`config.mk`:
```
export PLATFORM = asap7
export DESIGN_NAME = spi_frame_loader
export DESIGN_NICKNAME = d
export VERILOG_FILES = /design/src/rtl/spi_frame_loader.sv
export SDC_FILE = /design/constraint.sdc
export NUM_CORES = 1
export LEC_CHECK = 0
export ABC_AREA = 1
export CAP_MARGIN = 25
export CORE_ASPECT_RATIO = 1.4
export CORE_MARGIN = 1.5
export CORE_UTILIZATION = 30
export CORNER = BC
export CTS_BUF_LIST = BUFx16f_ASAP7_75t_R
export CTS_CLUSTER_DIAMETER = 50
export CTS_CLUSTER_SIZE = 30
export DETAILED_ROUTE_END_ITERATION = 16
export DONT_BUFFER_PORTS = 1
export GPL_ROUTABILITY_DRIVEN = 0
export HOLD_SLACK_MARGIN = 12.0
export PLACE_DENSITY = 0.48
export SKIP_CTS_REPAIR_TIMING = 1
export SYNTH_ARGS = -nofsm -noshare
export SYNTH_HDL_FRONTEND = slang
export SYNTH_SLANG_ARGS = --single-unit
```
`constraint.sdc`:
```
# times in ps, capacitances in fF
create_clock -name clk -period 540 [get_ports clk]
set_input_delay 27 -clock clk [delete_from_list [all_inputs] [get_ports clk]]
set_output_delay 27 -clock clk [all_outputs]
set_load 3 [all_outputs]
```
`src/rtl/spi_frame_loader.sv`:
```
// spi_frame_loader: SPI packet parser feeding the LED cube frame buffer.
// Turns framed host packets into pixel writes and buffer-swap requests.
//
// Ports:
//   clk, reset_n          system clock, async active-low reset
//   spi_sclk/cs_n/mosi    mode-0 SPI from host (async to clk)
//   wr_en/wr_addr/wr_data one-cycle pixel write {R,G,B}
//   swap                  one-cycle front/back buffer swap request
//   pkt_error             one-cycle pulse on a malformed packet
//   busy                  synchronised chip select is asserted
module spi_frame_loader #(
    parameter int         ADDR_W    = 12,
    parameter logic [7:0] CMD_WRITE = 8'h01,
    parameter logic [7:0] CMD_SWAP  = 8'h02
) (
    input  logic              clk,
    input  logic              reset_n,
    input  logic              spi_sclk,
    input  logic              spi_cs_n,
    input  logic              spi_mosi,
    output logic              wr_en,
    output logic [ADDR_W-1:0] wr_addr,
    output logic [23:0]       wr_data,
    output logic              swap,
    output logic              pkt_error,
    output logic              busy
);

    typedef enum logic [2:0] {
        S_IDLE,
        S_CMD,
        S_ADDR_HI,
        S_ADDR_LO,
        S_DATA,
        S_SWAP_WAIT,
        S_DISCARD
    } state_t;

    // synchronisers
    logic sclk_m, sclk_s, sclk_p;
    logic cs_m, cs_s, cs_p;
    logic mosi_m, mosi_s;

    always_ff @(posedge clk or negedge reset_n) begin
        if (!reset_n) begin
            sclk_m <= 1'b0;
            sclk_s <= 1'b0;
            sclk_p <= 1'b0;
            // idle-high so reset release cannot fake a cs falling edge
            cs_m   <= 1'b1;
            cs_s   <= 1'b1;
            cs_p   <= 1'b1;
            mosi_m <= 1'b0;
            mosi_s <= 1'b0;
        end else begin
            sclk_m <= spi_sclk;
            sclk_s <= sclk_m;
            sclk_p <= sclk_s;
            cs_m   <= spi_cs_n;
            cs_s   <= cs_m;
            cs_p   <= cs_s;
            mosi_m <= spi_mosi;
            mosi_s <= mosi_m;
        end
    end

    logic sclk_rise;
    logic cs_fall;
    logic cs_rise;

    assign sclk_rise = sclk_s & ~sclk_p;
    assign cs_fall   = ~cs_s & cs_p;
    assign cs_rise   = cs_s & ~cs_p;

    // bit assembly
    logic [2:0] bit_cnt;
    logic [6:0] shreg;
    logic       byte_done;
    logic [7:0] byte_in;

    always_ff @(posedge clk or negedge reset_n) begin
        if (!reset_n) begin
            bit_cnt <= 3'd0;
            shreg   <= 7'd0;
        end else if (cs_s) begin
            bit_cnt <= 3'd0;
            shreg   <= 7'd0;
        end else if (sclk_rise) begin
            bit_cnt <= bit_cnt + 3'd1;
            shreg   <= {shreg[5:0], mosi_s};
        end
    end

    // The byte is consumed in the cycle its last bit is detected, so
    // every FSM result (including wr_en) is visible one clock later.
    assign byte_done = sclk_rise & ~cs_s & (bit_cnt == 3'd7);
    assign byte_in   = {shreg, mosi_s};

    // packet FSM state
    state_t            state_q, state_d;
    logic [1:0]        phase_q, phase_d;
    logic [ADDR_W-1:0] addr_q, addr_d;
    logic [7:0]        hi_q, hi_d;
    logic [7:0]        r_q, r_d;
    logic [7:0]        g_q, g_d;
    logic              rx_any_q, rx_any_d;
    logic              extra_q, extra_d;
    logic              wr_en_d;
    logic [ADDR_W-1:0] wr_addr_d;
    logic [23:0]       wr_data_d;
    logic              swap_d;
    logic              err_d;

    always_ff @(posedge clk or negedge reset_n) begin
        if (!reset_n) begin
            state_q   <= S_IDLE;
            phase_q   <= 2'd0;
            addr_q    <= '0;
            hi_q      <= 8'd0;
            r_q       <= 8'd0;
            g_q       <= 8'd0;
            rx_any_q  <= 1'b0;
            extra_q   <= 1'b0;
            wr_en     <= 1'b0;
            wr_addr   <= '0;
            wr_data   <= 24'd0;
            swap      <= 1'b0;
            pkt_error <= 1'b0;
            busy      <= 1'b0;
        end else begin
            state_q   <= state_d;
            phase_q   <= phase_d;
            addr_q    <= addr_d;
            hi_q      <= hi_d;
            r_q       <= r_d;
            g_q       <= g_d;
            rx_any_q  <= rx_any_d;
            extra_q   <= extra_d;
            wr_en     <= wr_en_d;
            wr_addr   <= wr_addr_d;
            wr_data   <= wr_data_d;
            swap      <= swap_d;
            pkt_error <= err_d;
            busy      <= ~cs_s;
        end
    end

    always_comb begin
        state_d   = state_q;
        phase_d   = phase_q;
        addr_d    = addr_q;
        hi_d      = hi_q;
        r_d       = r_q;
        g_d       = g_q;
        rx_any_d  = rx_any_q;
        extra_d   = extra_q;
        wr_en_d   = 1'b0;
        wr_addr_d = wr_addr;
        wr_data_d = wr_data;
        swap_d    = 1'b0;
        err_d     = 1'b0;

        if (cs_rise) begin
            // end of packet: judge what was received, then go idle
            state_d  = S_IDLE;
            phase_d  = 2'd0;
            rx_any_d = 1'b0;
            extra_d  = 1'b0;
            unique case (state_q)
                S_SWAP_WAIT: begin
                    if (extra_q) err_d  = 1'b1;
                    else         swap_d = 1'b1;
                end
                S_DATA: begin
                    if (phase_q != 2'd0 || bit_cnt != 3'd0)
                        err_d = 1'b1;
                end
                S_CMD, S_ADDR_HI, S_ADDR_LO: begin
                    if (rx_any_q) err_d = 1'b1;
                end
                default: ;
            endcase
        end else begin
            if (byte_done) rx_any_d = 1'b1;
            unique case (state_q)
                S_IDLE: begin
                    if (cs_fall) begin
                        state_d  = S_CMD;
                        phase_d  = 2'd0;
                        rx_any_d = 1'b0;
                        extra_d  = 1'b0;
                    end
                end
                S_CMD: begin
                    if (byte_done) begin
                        if (byte_in == CMD_WRITE) begin
                            state_d = S_ADDR_HI;
                        end else if (byte_in == CMD_SWAP) begin
                            state_d = S_SWAP_WAIT;
                        end else begin
                            state_d = S_DISCARD;
                            err_d   = 1'b1;
                        end
                    end
                end
                S_ADDR_HI: begin
                    if (byte_done) begin
                        hi_d    = byte_in;
                        state_d = S_ADDR_LO;
                    end
                end
                S_ADDR_LO: begin
                    if (byte_done) begin
                        // upper address bits beyond ADDR_W are dropped
                        addr_d  = ADDR_W'({hi_q, byte_in});
                        phase_d = 2'd0;
                        state_d = S_DATA;
                    end
                end
                S_DATA: begin
                    if (byte_done) begin
                        unique case (phase_q)
                            2'd0: begin
                                r_d     = byte_in;
                                phase_d = 2'd1;
                            end
                            2'd1: begin
                                g_d     = byte_in;
                                phase_d = 2'd2;
                            end
                            2'd2: begin
                                wr_en_d   = 1'b1;
                                wr_addr_d = addr_q;
                                wr_data_d = {r_q, g_q, byte_in};
                                addr_d    = addr_q + ADDR_W'(1);
                                phase_d   = 2'd0;
                            end
                            default: phase_d = 2'd0;
                        endcase
                    end
                end
                S_SWAP_WAIT: begin
                    if (byte_done) extra_d = 1'b1;
                end
                S_DISCARD: ;
                default: state_d = S_IDLE;
            endcase
        end
    end

endmodule
```
`asap7_excerpts/config.mk`:
```
# Excerpt of asap7/config.mk
# A value set with ?= is a default, which the design's own settings replace.
export DONT_USE_CELLS          = *x1p*_ASAP7* *xp*_ASAP7*
export DONT_USE_CELLS          += SDF* ICG*
export IO_PLACER_H             ?= M4
export IO_PLACER_V             ?= M5
export MIN_ROUTING_LAYER       ?= M2
export MIN_CLK_ROUTING_LAYER   ?= M4
export MAX_ROUTING_LAYER       ?= M7
```
`asap7_excerpts/tech.lef`:
```
# Excerpt of asap7/lef/asap7_tech_1x_201209.lef
LAYER M2
  TYPE ROUTING ;
  DIRECTION HORIZONTAL ;
  WIDTH 0.018 ;
  PITCH 0.045 0.036 ;
END M2
LAYER M3
  TYPE ROUTING ;
  DIRECTION VERTICAL ;
  PITCH 0.036 ;
  WIDTH 0.018 ;
END M3
LAYER M4
  TYPE ROUTING ;
  DIRECTION HORIZONTAL ;
  PITCH 0.048 ;
  WIDTH 0.024 ;
END M4
LAYER M5
  TYPE ROUTING ;
  DIRECTION VERTICAL ;
  PITCH 0.048 ;
  WIDTH 0.024 ;
END M5
LAYER M6
  TYPE ROUTING ;
  DIRECTION HORIZONTAL ;
  PITCH 0.064 ;
  WIDTH 0.032 ;
END M6
LAYER M7
  TYPE ROUTING ;
  DIRECTION VERTICAL ;
  PITCH 0.064 ;
  WIDTH 0.032 ;
  TYPE ROUTING ;
  DIRECTION VERTICAL ;
END M7
# Excerpt of asap7/lef/asap7sc7p5t_28_R_1x_220121a.lef
SITE asap7sc7p5t
  CLASS CORE ;
  SIZE 0.054 BY 0.270 ;
END asap7sc7p5t
```
`asap7_excerpts/setRC.tcl`:
```
# Excerpt of asap7/setRC.tcl
# kohm/um and fF/um, for estimates until the routed wires are extracted.
set_layer_rc -layer M2 -resistance 4.62311E-02 -capacitance 1.84542E-01
set_layer_rc -layer M3 -resistance 3.63251E-02 -capacitance 1.53955E-01
set_layer_rc -layer M4 -resistance 2.03083E-02 -capacitance 1.89434E-01
set_layer_rc -layer M5 -resistance 1.93005E-02 -capacitance 1.71593E-01
set_layer_rc -layer M6 -resistance 1.18619E-02 -capacitance 1.76146E-01
set_layer_rc -layer M7 -resistance 1.25311E-02 -capacitance 1.47030E-01
set_wire_rc -signal -resistance 3.23151E-02 -capacitance 1.73323E-01
set_wire_rc -clock -resistance 5.13971E-02 -capacitance 1.44549E-01
```
`asap7_excerpts/cells.lib`:
```
/* Parts of the Liberty data used for synthesis and timing (excerpt, values as in the source). It
   holds, for a selection of cell families, the type with the most total area after synthesis (run
   1). Some cells of the worst setup path after synthesis (run 1) are included. Delay tables are
   given for some arcs of that path, cut to the rows and columns near its slews and loads. All files
   have the units and conditions of the first. Other cells, attributes and tables are omitted. */
/* asap7/lib/NLDM/asap7sc7p5t_INVBUF_RVT_FF_nldm_220122.lib.gz */
library (asap7sc7p5t_INVBUF_RVT_FF_nldm_211120) {
  delay_model : table_lookup;
  capacitive_load_unit (1,ff);
  leakage_power_unit : "1pW";
  time_unit : "1ps";
  voltage_unit : "1V";
  nom_temperature : 0;
  nom_voltage : 0.77;
  operating_conditions (PVT_0P77V_0C) {
    process : 1;
    temperature : 0;
    voltage : 0.77;
  }
  lu_table_template (delay_template_7x7_x1) {
    variable_1 : input_net_transition;
    variable_2 : total_output_net_capacitance;
  }
  cell (BUFx3_ASAP7_75t_R) {
    area : 0.08748;
    pin (Y) {
      direction : output;
      function : "A";
      timing () {
        related_pin : "A";
        timing_sense : positive_unate;
        timing_type : combinational;
        cell_rise (delay_template_7x7_x1) {
          index_1 ("20, 40, 80, 160");
          index_2 ("2.88, 5.76, 11.52");
          values ( \
            "17.495, 20.3944, 25.6585", \
            "21.1285, 24.0605, 29.4169", \
            "25.8579, 28.8689, 34.2457", \
            "31.8028, 35.0564, 40.4207" \
          );
        }
      }
    }
    pin (A) {
      direction : input;
      capacitance : 0.693513;
    }
  }
}
/* asap7/lib/NLDM/asap7sc7p5t_OA_RVT_FF_nldm_211120.lib.gz */
library (asap7sc7p5t_OA_RVT_FF_nldm_211120) {
  lu_table_template (delay_template_7x7_x1) {
    variable_1 : input_net_transition;
    variable_2 : total_output_net_capacitance;
  }
  cell (OA21x2_ASAP7_75t_R) {
    area : 0.10206;
    pin (Y) {
      direction : output;
      function : "(A1 * B) + (A2 * B)";
      timing () {
        related_pin : "A2";
        timing_sense : positive_unate;
        timing_type : combinational;
        cell_rise (delay_template_7x7_x1) {
          index_1 ("5, 10, 20");
          index_2 ("1.44, 2.88");
          values ( \
            "15.2143, 17.7537", \
            "16.5926, 19.1316", \
            "19.3188, 21.8512" \
          );
        }
      }
    }
    pin (A1) {
      direction : input;
      capacitance : 0.618357;
    }
    pin (A2) {
      direction : input;
      capacitance : 0.64849;
    }
    pin (B) {
      direction : input;
      capacitance : 0.636321;
    }
  }
}
/* asap7/lib/NLDM/asap7sc7p5t_SIMPLE_RVT_FF_nldm_211120.lib.gz */
library (asap7sc7p5t_SIMPLE_RVT_FF_nldm_250407) {
  lu_table_template (delay_template_7x7) {
    variable_1 : input_net_transition;
    variable_2 : total_output_net_capacitance;
  }
  cell (NAND2x1_ASAP7_75t_R) {
    area : 0.08748;
    cell_leakage_power : 73.0228;
    leakage_power () {
      value : 73.0228;
    }
    pin (Y) {
      direction : output;
      function : "(!A) + (!B)";
    }
    pin (A) {
      direction : input;
      capacitance : 1.07898;
    }
    pin (B) {
      direction : input;
      capacitance : 1.08055;
    }
  }
  cell (NAND3x1_ASAP7_75t_R) {
    area : 0.16038;
    pin (Y) {
      direction : output;
      function : "(!A) + (!B) + (!C)";
      timing () {
        related_pin : "A";
        timing_sense : negative_unate;
        timing_type : combinational;
        cell_rise (delay_template_7x7) {
          index_1 ("10, 20, 40");
          index_2 ("5.76, 11.52");
          values ( \
            "22.7867, 38.1283", \
            "26.0992, 41.4956", \
            "32.908, 48.3704" \
          );
        }
      }
    }
    pin (A) {
      direction : input;
      capacitance : 1.42068;
    }
    pin (B) {
      direction : input;
      capacitance : 1.38196;
    }
    pin (C) {
      direction : input;
      capacitance : 1.33341;
    }
  }
  cell (NAND3x2_ASAP7_75t_R) {
    area : 0.2916;
    pin (Y) {
      direction : output;
      function : "(!A) + (!B) + (!C)";
      timing () {
        related_pin : "B";
        timing_sense : negative_unate;
        timing_type : combinational;
        cell_rise (delay_template_7x7) {
          index_1 ("20, 40, 80");
          index_2 ("2.88, 5.76");
          values ( \
            "16.4455, 20.5428", \
            "21.7182, 26.8286", \
            "29.4715, 36.1475" \
          );
        }
      }
    }
    pin (A) {
      direction : input;
      capacitance : 2.8911;
    }
    pin (B) {
      direction : input;
      capacitance : 2.82094;
    }
    pin (C) {
      direction : input;
      capacitance : 2.6173;
    }
  }
  cell (NOR2x1_ASAP7_75t_R) {
    area : 0.08748;
    cell_leakage_power : 45.8729;
    leakage_power () {
      value : 45.8729;
    }
    pin (Y) {
      direction : output;
      function : "(!A * !B)";
    }
    pin (A) {
      direction : input;
      capacitance : 1.08944;
    }
    pin (B) {
      direction : input;
      capacitance : 1.10419;
    }
  }
  cell (NOR2x2_ASAP7_75t_R) {
    area : 0.1458;
    pin (Y) {
      direction : output;
      function : "(!A * !B)";
      timing () {
        related_pin : "B";
        timing_sense : negative_unate;
        timing_type : combinational;
        cell_fall (delay_template_7x7) {
          index_1 ("10, 20, 40");
          index_2 ("2.88, 5.76, 11.52, 23.04");
          values ( \
            "9.18673, 12.7118, 19.545, 33.0224", \
            "11.553, 15.7468, 22.679, 36.2024", \
            "14.6501, 20.1329, 28.7236, 42.6161" \
          );
        }
      }
    }
    pin (A) {
      direction : input;
      capacitance : 2.10831;
    }
    pin (B) {
      direction : input;
      capacitance : 2.22658;
    }
  }
}
/* asap7/lib/NLDM/asap7sc7p5t_SEQ_RVT_FF_nldm_220123.lib */
library (asap7sc7p5t_SEQ_RVT_FF_nldm_220123) {
  lu_table_template (delay_template_7x7) {
    variable_1 : input_net_transition;
    variable_2 : total_output_net_capacitance;
  }
  cell (DFFASRHQNx1_ASAP7_75t_R) {
    area : 0.37908;
    leakage_power () {
      value : 190.671;
    }
    pin (QN) {
      direction : output;
      function : "IQN";
      timing () {
        related_pin : "CLK";
        timing_sense : non_unate;
        timing_type : rising_edge;
        cell_fall (delay_template_7x7) {
          index_1 ("5, 10");
          index_2 ("5.76, 11.52");
          values ( \
            "56.3899, 71.9257", \
            "57.9249, 73.4601" \
          );
        }
      }
    }
    pin (CLK) {
      direction : input;
      capacitance : 0.503152;
    }
    pin (D) {
      direction : input;
      capacitance : 0.623429;
    }
    pin (RESETN) {
      direction : input;
      capacitance : 0.802909;
    }
    pin (SETN) {
      direction : input;
      capacitance : 1.16446;
    }
    ff (IQN,IQNN) {
      clear : "!SETN";
      clocked_on : "CLK";
      next_state : "!D";
      preset : "!RESETN";
    }
  }
}
```
Word-level counts from Yosys, hierarchy flattened

Cells that the tools add are included.
Widths: inputs -> output; s select.

Eq/ne operators: 21
Reduce and logical (&&, ||, !) cells: 19
Mux-type cells: 46
Bitwise logic cells: 9
Add/subtract/negate cells: 2

Operator list:

| cell                  | number |
|---|---|
| $mux 12               | 3 |
| $mux 3                | 8 |
| $pmux 12 s2           | 1 |
| $mux 1                | 22 |
| $ne 3x3->1 const B    | 6 |
| $reduce_and 4->1      | 4 |
| $pmux 3 s5            | 1 |
| $mux 7                | 2 |
| $add 12x1->12 const B | 1 |
| $eq 3x3->1 const B    | 4 |
| $mux 2                | 5 |
| $reduce_and 5->1      | 2 |
| $eq 8x1->1 const B    | 1 |
| $eq 8x2->1 const B    | 1 |
| $eq 3x2->1 const B    | 2 |
| $pmux 2 s3            | 1 |
| $reduce_and 3->1      | 2 |
| $reduce_bool 2->1     | 3 |
| $reduce_bool 3->1     | 2 |
| $reduce_or 3->1       | 2 |
| $and 1x1->1           | 5 |
| $ne 2x1->1 const B    | 2 |
| $ne 2x2->1 const B    | 2 |
| $not 1->1             | 4 |
| other kinds (11)      | 11 |

Word-level logic and storage cells: 121
Input bits: 5
Bits in registers: 97

Logic depth before layout (Yosys ltp)

Gate-level depths: netlist (run 1).

Depth after elaboration: 8
Depth in mapped cells: 10

Least setup slack after synthesis (run 1)

No wires, ideal clock.

Kind: register -> register
From: register cs_s
To: register g_q[1]
Slack: 336.9 ps
Buffers on the path: 1
Arrival: 188.4 ps
Cell stages (with the launch flop): 6
Setup time: 14.7 ps
Data required time: 525.3 ps
Cell sequence: DFFASRHQNx1 > NAND3x2 > NOR2x2 > NAND3x1 > BUFx3 > OA21x2

Longest elaborated chain between the ends: 4

Ends and longest elaborated chain:

| element                      | RTL line | RTL |
|---|---|---|
| start: declaration           | 41       | `logic cs_m, cs_s, cs_p;` |
| start signal: assignment     | 60       | `cs_s <= cs_m;` |
| $not 1->1                    | 96       | `assign byte_done = sclk_rise & ~cs_s & (bit_cnt == 3'd7);` |
| $and 1x1->1 (2 in series)    | 96       |  |
| $reduce_and 4->1 (no line) * | -        |  |
| end signal: assignment       | 136      | `g_q <= g_d;` |
| end: declaration             | 105      | `logic [7:0] g_q, g_d;` |

Mark *: on every way between the ends. The rest lies on a longest branch, timed or not.
A chain may end at the register's enable or synchronous reset.

Worst setup path in the final report (run 1)

From: register state_q[1]
To: register wr_addr[7]

Longest elaborated chain between the ends: 2

Ends and longest elaborated chain:

| element                    | RTL line | RTL |
|---|---|---|
| start: declaration         | 100      | `state_t state_q, state_d;` |
| start signal: assignment   | 131      | `state_q <= state_d;` |
| $eq 3x3->1                 | 185      | `unique case (state_q)` |
| $reduce_and 4->1 (no line) | -        |  |
| end signal: assignment     | 140      | `wr_addr <= wr_addr_d;` |
| end: declaration           | 22       | `output logic [ADDR_W-1:0] wr_addr,` |

Every way passes these cells.

Cells and area after synthesis (run 1), for the excerpt's cell types

Cells by type:

| cell             | number | area of all instances (µm²) |
|---|---|---|
| DFFASRHQNx1      | 97     | 36.771 |
| NOR2x1           | 75     | 6.561 |
| NAND2x1          | 46     | 4.024 |
| OA21x2           | 19     | 1.939 |
| NAND3x1          | 4      | 0.642 |
| NOR2x2           | 4      | 0.583 |
| BUFx3            | 5      | 0.437 |
| NAND3x2          | 1      | 0.292 |
| other types (21) | 230    | 19.654 |
| total            | 481    | 70.903 |

Worst setup path after synthesis (run 1), arc by arc

No wires, ideal clock.

Kind: register -> register
Launch clock arrival: 0.0 ps

Arcs:

| cell        | timing arc | edge in and out | input slew (ps) | fanout | output load (fF) | cell delay (ps) | output arrival (ps) |
|---|---|---|---|---|---|---|---|
| DFFASRHQNx1 | CLK to QN  | rise to fall    | 0.0             | 5      | 7.45             | 59.4            | 59.4 |
| NAND3x2     | B to Y     | fall to rise    | 48.2            | 4      | 5.07             | 27.4            | 86.8 |
| NOR2x2      | B to Y     | rise to fall    | 30.7            | 8      | 9.70             | 23.4            | 110.3 |
| NAND3x1     | A to Y     | fall to rise    | 30.6            | 7      | 7.17             | 33.5            | 143.7 |
| BUFx3       | A to Y     | rise to rise    | 53.1            | 10     | 7.35             | 27.1            | 170.8 |
| OA21x2      | A2 to Y    | rise to rise    | 18.8            | 1      | 0.62             | 17.5            | 188.4 |

Arrival: 188.4 ps
Data required time: 525.3 ps
Slack: 336.9 ps

==> results of run 1 <==
==> sequential cells by signal, summed over array words and instances (netlist names), 2 cells and up <==
register  count
wr_data      24
addr_q       12
wr_addr      12
g_q           8
r_q           8
shreg         7
hi_q          4
bit_cnt       3
state_q       3
phase_q       2
==> metrics by stage <==
step	instances	hold slack [ps]	setup slack, ps
2_1_floorplan	577	1.21	337
3_3_place_gp	695	17.1	224
3_5_place_dp	695	17.1	219
4_1_cts	711	-27.7	218
5_1_grt	726	16.3	190
6_report	726	14.5	204
==> cell families (layout without fill, tap and decap cells) <==
group | count (synthesis) | count (layout)
compound gates | 123 | 123
flops | 97 | 97
buf+inv | 103 | 120
other cells | 1 | 97
xor+xnor | 3 | 3
simple gates | 154 | 154
==> power groups by stage <==
stage	combinational, mW	sequential [mW]	clock (mW)
2_1_floorplan	0.123	0.184	0
3_3_place_gp	0.127	0.186	0
3_5_place_dp	0.128	0.187	0
4_1_cts	0.128	0.183	0.272
5_1_grt	0.144	0.184	0.279
6_report	0.136	0.183	0.268
==> cell usage after synthesis <==
| cell | number | area (um2) |
|---|---|---|
| AND2x2 | 5 | 0.437 |
| AND2x4 | 1 | 0.146 |
| AND3x1 | 6 | 0.525 |
| AND4x1 | 3 | 0.306 |
| AO21x1 | 22 | 1.92 |
| AO21x2 | 32 | 3.27 |
| AO22x1 | 7 | 0.919 |
| AO32x1 | 2 | 0.233 |
| AOI21x1 | 10 | 1.17 |
| AOI22x1 | 4 | 0.583 |
| BUFx2 | 3 | 0.219 |
| BUFx3 | 5 | 0.437 |
| BUFx6f | 7 | 1.02 |
| DFFASRHQNx1 | 97 | 36.8 |
| INVx1 | 84 | 3.67 |
| INVx2 | 3 | 0.175 |
| INVx3 | 1 | 0.0729 |
| NAND2x1 | 46 | 4.02 |
| NAND2x2 | 4 | 0.583 |
| NAND3x1 | 4 | 0.642 |
| NAND3x2 | 1 | 0.292 |
| NOR2x1 | 75 | 6.56 |
| NOR2x2 | 4 | 0.583 |
| NOR3x1 | 4 | 0.642 |
| OA21x2 | 19 | 1.94 |
| OAI21x1 | 27 | 3.15 |
| OR2x2 | 1 | 0.0875 |
| TIEHIx1 | 1 | 0.0437 |
| XOR2x2 | 3 | 0.481 |
==> final cells by class <==
cell class	count	area [um2]
repair buffers	16	1.28
flip-flops and latches	97	36.8
tie cells	97	4.24
fillers	1101	149
clock buffers	9	2.89
well taps	132	3.85
multi-input cells	280	28.5
inverters	88	3.92
clock inverters	7	0.467
==> layout by cell type (no fill, tap or decap), types with 3 or more instances in the layout <==
cell	count
AND4x1	3
INVx1	85
AO21x1	22
AND3x1	6
AOI21x1	10
NAND2x2	4
OAI21x1	27
AO22x1	7
BUFx2	14
TIEHIx1	97
BUFx16f	9
NOR2x1	75
OA21x2	19
AOI22x1	4
XOR2x2	3
NAND3x1	4
INVx2	6
NOR2x2	4
NAND2x1	46
AND2x2	5
DFFASRHQNx1	97
NOR3x1	4
AO21x2	32
==> worst max-delay path, cell delays in order, from the launching register on <==
cell         delay (ps)
DFFASRHQNx1          60
NAND2x2              24
NOR2x2               38
AND2x4               33
NAND2x2              45
BUFx3                56
AO21x2               27
==> per-layer routing <==
layer  wire, um  up-vias  global-route usage (%)
M1            -     1619                       -
M2          507     2422                    9.87
M3          680      129                    9.88
M4           87       32                    2.13
M5           30        0                    1.37
M6            0        0                       0
M7            0        -                       0
==> final timing paths <==
check | end | slack [ps] | from | cells after the start
hold reg to reg | sclk_s | 31 | sclk_m | 1
hold / removal | addr_q[9] | 15 | reset_n | 2
min in group clk | cs_m | 22 | spi_cs_n | 4
setup / recovery | wr_addr[7] | 204 | state_q[1] | 6
setup reg to reg | wr_addr[7] | 204 | state_q[1] | 6
max in group asynchronous | cs_p | 458 | reset_n | 2
==> out/qor.csv, run 1 <==
metric;value;unit
Routed Antenna Nets;0;
maxcap violations;0;
main combinational cell family by area after synthesis;simple AND/OR/NAND/NOR gates;
clock root buffer;BUFx16f;
Pwr per Cell Area;7170;nW/um2
VDD IR max;2.01;mV
Post-Synthesis Cell Area;70.9;um2
Critical Path Start Type;register;
die height;21.2;um
starting density of the core;30.7;%
Worst EP required;564;ps
Simple-Gate Fraction of Synth Area;20.9;%
setup TNS;0;ps
Slew @ Worst Pin;166;ps
Placed Area;77.4;um2
max-slew violations;0;
Setup crit end kind;register;
Clock Latency Late Sink;40;ps
critical path arrival;359;ps
port buffer count;0;
Clock Skew;4.00;ps
DR iter-0 viols;77;
Reg clk slew, reported paths;9;ps
Cells after Synth;481;
LEAKAGE;35.9;nW
RSZ-0062 raised after global routing;false;
Crit Path Class;reg -> reg;
core region area;231;um2
Worst Path Max Fanout;38;
DRC Markers;0;
sequential power share;31.2;%
final total power;587;uW
nets@finish;594;
Compound-Gate Fraction of Synth Area;18.6;%
WL/cell;1.80;um
net switching power;220;uW
First-pass DRT Iterations;5;
number of synthesized register bits;97;
Non-Filler Cell Area, Final;81.9;um2
fin crit share;62.2;%
P_int;367;uW
layout cell share with drive strength beyond 1;17.7;%
Final setup viols;0;
final core occ;35.5;%
clock sinks;97;
Synth Warn #;1;
Final Hold Fails;0;
routed wire length;1310;um
# rows;66;
Area Growth Syn to Fin;15.5;%
register area share after synthesis;51.9;%
xor/xnor cell area share of the yosys netlist;0.679;%
clock buffer count from CTS;9;
mean post-synth cell area;0.147;um2
Sw Share;37.4;%
clock power share;45.6;%
f_max;2980;MHz
via-per-instance ratio;5.79;
Die W;16.0;um
n_diodes;0;
GRT Residual Overflow;0;
CTS tree;built;
Worst Hold Class;in -> async;
Tot GR Track Use;4.77;%
Slew headroom;48.3;%
first-pass GRT wire length;2070;um
HPWL Detailed;937;um
fin crit period;336;ps
via count;4202;
vias in the first global route;3893;
largest net degree at the start of global routing;98;
I/O pin total;45;
outcome;completed;
Yosys cell types;29;
Clock Path Buffers;2;
area share of fa/ha/maj cells after synthesis;0;%
DIE AREA;339;um2
power share of the combinational group;23.1;%
H-tree Lvls;3;
(Power assumes the default switching activity.)
==> inputs of run 2 (changes only) <==
==> constraint.sdc (replaced) <==
# times in ps, capacitances in fF
create_clock -name clk -period 320 [get_ports clk]
set_input_delay 16 -clock clk [delete_from_list [all_inputs] [get_ports clk]]
set_output_delay 16 -clock clk [all_outputs]
set_load 3 [all_outputs]
==> run 2 against run 1 <==
Compared with the run above:
- sequential share of layout area decreased by 0.66 points
- worst setup slack worse by 150 ps
- critical path depth increased by 1
- power rose by 74%
- largest cell class unchanged
- utilization increased by 0.53 points
==> out/qor.csv, run 2 (synthesized netlist as in run 1, its figures left out) <==
metric;value;unit;change
flop2flop setup slack;58;ps;-146 ps
maxcap violations;0;;unchanged
Worst Hold Class;in -> async;;
Fill cells;1134;;+3.0%
DR iter-0 viols;83;;+7.8%
most frequent cells in the layout;DFFASRHQNx1 (97), TIEHIx1 (97), INVx1 (84), NOR2x1 (75), NAND2x1 (46);;
Tot GR Track Use;4.91;%;+0.13 points
routed wire length;1310;um;+0.31%
outcome;completed;;
Reg clk slew, reported paths;11;ps;+2 ps
LEAKAGE;36.7;nW;+2.4%
Area Growth Syn to Fin;17.3;%;
clock sinks;97;;unchanged
Die W;16.0;um;unchanged
DIE AREA;339;um2;unchanged
Regs by FF count;wr_data (24), addr_q (12), wr_addr (12);;
n_diodes;0;;unchanged
largest net degree at the start of global routing;98;;unchanged
Setup crit end kind;register;;
First-pass DRT Iterations;2;;-3
via-per-instance ratio;5.73;;-0.94%
worst path bufs/invs;1;;unchanged
vias in the first global route;3825;;-1.7%
CP max stage delay;61;ps;about the same
Clock Skew;5.76;ps;+1.76 ps
Slew @ Worst Pin;280;ps;+114 ps
H-tree Lvls;3;;unchanged
Placed Area;77.6;um2;+0.30%
GRT Residual Overflow;0;;unchanged
starting density of the core;30.7;%;unchanged
CP max-delay cell;DFFASRHQNx1;;
# rows;66;;unchanged
Final Hold Fails;0;;unchanged
CTS tree;built;;
f_max;3820;MHz;+28%
I/O pin total;45;;unchanged
Clock Latency Late Sink;42;ps;+2 ps
max-slew violations;0;;unchanged
Critical Path Start Type;register;;
critical path arrival;295;ps;-65 ps
core region area;231;um2;unchanged
nets@finish;600;;+1.0%
layout cell share with drive strength beyond 1;18.7;%;+0.99 points
Routed Antenna Nets;0;;unchanged
fin crit share;81.8;%;+20 points
fin crit period;262;ps;-74.2 ps
Non-Filler Cell Area, Final;83.1;um2;+1.5%
Clock Path Buffers;2;;unchanged
clock root buffer;BUFx16f;;
Slew headroom;12.6;%;-36 points
Worst Path Max Fanout;38;;unchanged
WL/cell;1.79;um;-0.52%
max reg flops;24;;unchanged
first-pass GRT wire length;2100;um;+1.4%
Top delay family on crit path;simple AND/OR/NAND/NOR gates;;
die height;21.2;um;unchanged
Pwr per Cell Area;12300;nW/um2;+72%
Worst EP required;353;ps;-211 ps
via count;4197;;-0.12%
Final setup viols;0;;unchanged
Crit Path Class;reg -> reg;;
clock buffer count from CTS;9;;unchanged
crit-path cells;NAND2x2 > NOR2x2 > AND2x4 > NAND2x2 > BUFx6f > NOR2x1 > AO21x2;;
HPWL Detailed;957;um;+2.1%
Largest Register;wr_data;;
final total power;1.02;mW;+74%
RSZ-0062 raised after global routing;false;;
port buffer count;0;;unchanged
DRC Markers;0;;unchanged
Final WS setup;58.4;ps;-146 ps
post-place setup slack;66.9;ps;-152 ps
most used cell, CP;NAND2x2;;
VDD IR max;3.41;mV;+69%
setup TNS;0;ps;unchanged
[run 2: worst paths after layout]
check / from / endpoint / depth (start not counted)
max: state_q[1] / wr_addr[2] / 7
min in group clk: spi_cs_n / cs_m / 5
max reg2reg: state_q[1] / wr_addr[2] / 7
max in group asynchronous: reset_n / addr_q[5] / 3
min reg2reg: mosi_m / mosi_s / 1
min: reset_n / state_q[1] / 3
[run 2: metrics by stage]
stage               util (%)  instances  hold WS [ps]
floorplan                  -        577         -9.79
global placement        33.6        697          6.08
detailed placement      33.6        697          6.09
CTS                     35.4        713         -42.2
global route            36.0        732          13.1
finish                  36.0        732          9.30
[run 2: layout make-up]
class	instances	area [um2]	area share, %
clock buffer	9	2.89	3.47
clock inverter	7	1.17	1.40
inverter	88	3.92	4.72
multi-input combinational	280	28.5	34.3
sequential	97	36.8	44.2
tap	132	3.85	4.63
tie	97	4.24	5.10
timing repair buffer	22	1.81	2.17
[run 2: tightest hold or removal path, stage by stage]
cell and delay (ps):
BUFx2 10, BUFx2 12, BUFx8 22
[run 2: layer usage]
| layer | vias up | routed length, um | global-route usage [%] |
|---|---|---|---|
| M6 | 0 | 0 | 0 |
| M5 | 0 | 33 | 1.49 |
| M2 | 2409 | 522 | 10.4 |
| M3 | 126 | 679 | 10.0 |
| M1 | 1631 | - | - |
| M7 | - | 0 | 0 |
| M4 | 31 | 76 | 1.97 |
[run 2: power breakdown]
| group | internal [mW] | total (mW) | switching, mW |
|---|---|---|---|
| combinational | 0.0693 | 0.230 | 0.161 |
| clock | 0.273 | 0.484 | 0.211 |
| sequential | 0.288 | 0.309 | 0.0219 |
==> inputs of run 3 (changes only) <==
--- a/config.mk
+++ b/config.mk
@@ -5,7 +5,7 @@
 export SDC_FILE = /design/constraint.sdc
 export NUM_CORES = 1
 export LEC_CHECK = 0
-export ABC_AREA = 1
+export ABC_AREA = 0
 export CAP_MARGIN = 25
 export CORE_ASPECT_RATIO = 1.4
 export CORE_MARGIN = 1.5
==> constraint.sdc (replaced) <==
# times in ps, capacitances in fF
create_clock -name clk -period 270 [get_ports clk]
set_input_delay 13.5 -clock clk [delete_from_list [all_inputs] [get_ports clk]]
set_output_delay 13.5 -clock clk [all_outputs]
set_load 3 [all_outputs]
==> run 3 against run 2 <==
Compared with the run above:
- synthesized cell count shrank 8.5%
- register-to-register slack worse by 29 ps
- clock skew is 2.3 ps lower
- non-clock buffer count up 18
- combinational power down 27%
- critical endpoint is now addr_q[4]
- largest cell class unchanged
- largest power group unchanged
==> out/qor.csv, run 3 <==
metric;value;unit;change
DIE AREA;327;um2;-3.5%
Simple-Gate Fraction of Synth Area;17.2;%;-3.7 points
Yosys cell types;36;;+24%
Placed Instances;660;;-5.3%
routed wire length;1400;um;+7.0%
# rows;65;;-1.5%
Final Hold Fails;0;;unchanged
ys async rst share;100;%;unchanged
outcome;completed;;
fin crit period;241;ps;-20.5 ps
Largest Register;wr_data;;
max-slew violations;0;;unchanged
Multi-input gate area;25.5;um2;-10%
n_diodes;0;;unchanged
maxcap violations;0;;unchanged
CP max-delay cell;DFFASRHQNx1;;
Cells after Synth;440;;-8.5%
R2R Path Start;state_q[2];;
CP max stage delay;63;ps;+2 ps
Clock Latency Late Sink;39;ps;-2 ps
critical path arrival;265;ps;-30 ps
Reg clk slew, reported paths;10;ps;about the same
register area share after synthesis;54.2;%;+2.3 points
max reg flops;24;;unchanged
Compound-Gate Fraction of Synth Area;19.9;%;+1.3 points
Post-synth top cells;DFFASRHQNx1 (97), INVx1 (70), AND2x2 (42);;
I/O pin total;45;;unchanged
DRC Markers;0;;unchanged
Final setup viols;0;;unchanged
DR iter-0 viols;63;;-24%
clock power share;51.1;%;+3.8 points
flop2flop setup slack;29;ps;-29 ps
Post-Synthesis Cell Area;67.9;um2;-4.2%
worst path bufs/invs;2;;+1
die height;20.8;um;-1.8%
Critical Path Start Type;register;;
Worst Hold Class;in -> async;;
via count;4386;;+4.5%
CTS tree;built;;
H-tree Lvls;3;;unchanged
WP depth;5;;-2
largest cells by area after synthesis;DFFASRHQNx1 (54%), AOI21x1 (6.7%), AND2x2 (5.4%);;
net switching power;335;uW;-15%
WL/cell;2.01;um;+13%
power share of the combinational group;16.2;%;-6.3 points
M2 Wirelength;538;um;+3.1%
Synth Warn #;1;;unchanged
P_int;693;uW;+10%
Top delay family on crit path;buffers and inverters;;
first-pass GRT wire length;2180;um;+3.7%
GRT Residual Overflow;0;;unchanged
Crit. Startpoint;state_q[2];;
number of synthesized register bits;97;;unchanged
Slew @ Worst Pin;144;ps;-136 ps
area share of fa/ha/maj cells after synthesis;0;%;unchanged
largest net degree at the start of global routing;98;;unchanged
Pwr per Cell Area;12800;nW/um2;+4.2%
Regs by FF count;wr_data (24), addr_q (12), wr_addr (12);;
Worst Path Max Fanout;11;;-71%
Worst EP required;294;ps;-59 ps
Fill cells;1071;;-5.6%
crit-path cells;INVx1 > OR2x2 > AOI211x1 > BUFx3 > AOI21x1;;
fin crit share;89.3;%;+7.5 points
HPWL Detailed;986;um;+3.0%
Die W;15.7;um;-1.7%
RSZ-0062 raised after global routing;false;;
via-per-instance ratio;6.30;;+9.9%
R2R cell count;5;;-2
setup TNS;0;ps;unchanged
port buffer count;0;;unchanged
LEAKAGE;37.3;nW;+1.4%
vias in the first global route;4005;;+4.7%
final core occ;36.0;%;about the same
clock sinks;97;;unchanged
Sw Share;32.6;%;-5.9 points
sequential power share;32.7;%;+2.5 points
DR WL M3;760;um;+12%
Clock Path Buffers;2;;unchanged
top-count cell post-synth;DFFASRHQNx1;;
Slew headroom;54.9;%;+42 points
layout cell share with drive strength beyond 1;25.1;%;+6.4 points
core region area;223;um2;-3.6%
area share of the leading cell type in the synthesized netlist;54.2;%;+2.3 points
clock root buffer;BUFx16f;;
xor/xnor cell area share of the yosys netlist;0.472;%;-0.21 points
Routed Antenna Nets;0;;unchanged
Clock Skew;3.50;ps;-2.26 ps
starting density of the core;30.5;%;-0.21 points
register area;36.8;um2;unchanged
most frequent cells in the layout;DFFASRHQNx1 (97), TIEHIx1 (97), INVx1 (72), AND2x2 (42), AOI21x1 (39);;
nets@finish;566;;-5.7%
Crit Path Class;reg -> reg;;
mean post-synth cell area;0.154;um2;+4.7%
VDD IR max;3.92;mV;+15%
largest area contributor in the netlist;DFFASRHQNx1;;
R2R Path End;addr_q[4];;
Setup crit end kind;register;;
Tot GR Track Use;5.29;%;+0.38 points
clock buffer count from CTS;9;;unchanged
Most used DFF post-synth;DFFASRHQNx1;;
First-pass DRT Iterations;3;;+1
M4 WL;67;um;-12%
main combinational cell family by area after synthesis;compound AO/OA/AOI/OAI gates;;
Area Growth Syn to Fin;18.0;%;
Post-Layout Cell Count;696;;-4.9%
f_max;4150;MHz;+8.5%
uppermost layer routed;M5;;
[run 3: power by group through the flow]
stage | registers [mW] | clock network, mW | logic (mW)
after CTS | 0.336 | 0.535 | 0.148
final | 0.336 | 0.525 | 0.167
after global placement | 0.342 | 0 | 0.148
after detailed placement | 0.342 | 0 | 0.148
after global routing | 0.336 | 0.552 | 0.175
after floorplan | 0.334 | 0 | 0.143
[run 3: through the flow]
stage	instance area, um2	hold slack [ps]	setup slack [ps]	total power, mW
6_report	80.1	19.7	28.9	1.03
5_1_grt	80.1	19.8	20.2	1.06
4_1_cts	78.6	-40.4	30.1	1.02
3_5_place_dp	75.3	3.59	33.8	0.490
3_3_place_gp	75.3	3.58	35.0	0.490
2_1_floorplan	72.1	-12.3	69.2	0.477
[run 3: area by class of cell]
type | count | area share [%]
clock buffer | 9 | 3.60
multi-input combinational | 245 | 31.8
timing repair buffer | 40 | 4.28
tie | 97 | 5.29
tap | 130 | 4.73
sequential | 97 | 45.9
inverter | 71 | 3.89
clock inverter | 7 | 0.491
[run 3: routing by layer]
layer  GRT usage [%]  up-vias
M5              1.62        0
M1                 -     1612
M4              1.50       40
M6                 0        0
M7                 0        -
M3              11.3      170
M2              11.2     2564
[run 3: cells by family after synthesis]
group | Yosys count
xor gates and xnor gates | 2
other | 1
and+or+nand+nor | 125
buffers and inverters | 97
AOI/OAI and AO/OA | 118
DFF | 97
[run 3: worst register-to-register path, stage by stage, from the launching register on]
cell and delay, ps:
DFFASRHQNx1 63, INVx1 36, OR2x2 28, AOI211x1 59, BUFx3 33, AOI21x1 8
[run 3: worst max path at each step]
stage,endpoint,slack (ps)
floorplan,wr_data[0],69
global placement,addr_q[4],35
detailed placement,addr_q[4],34
CTS,addr_q[4],30
global route,addr_q[4],20
finish,addr_q[4],29
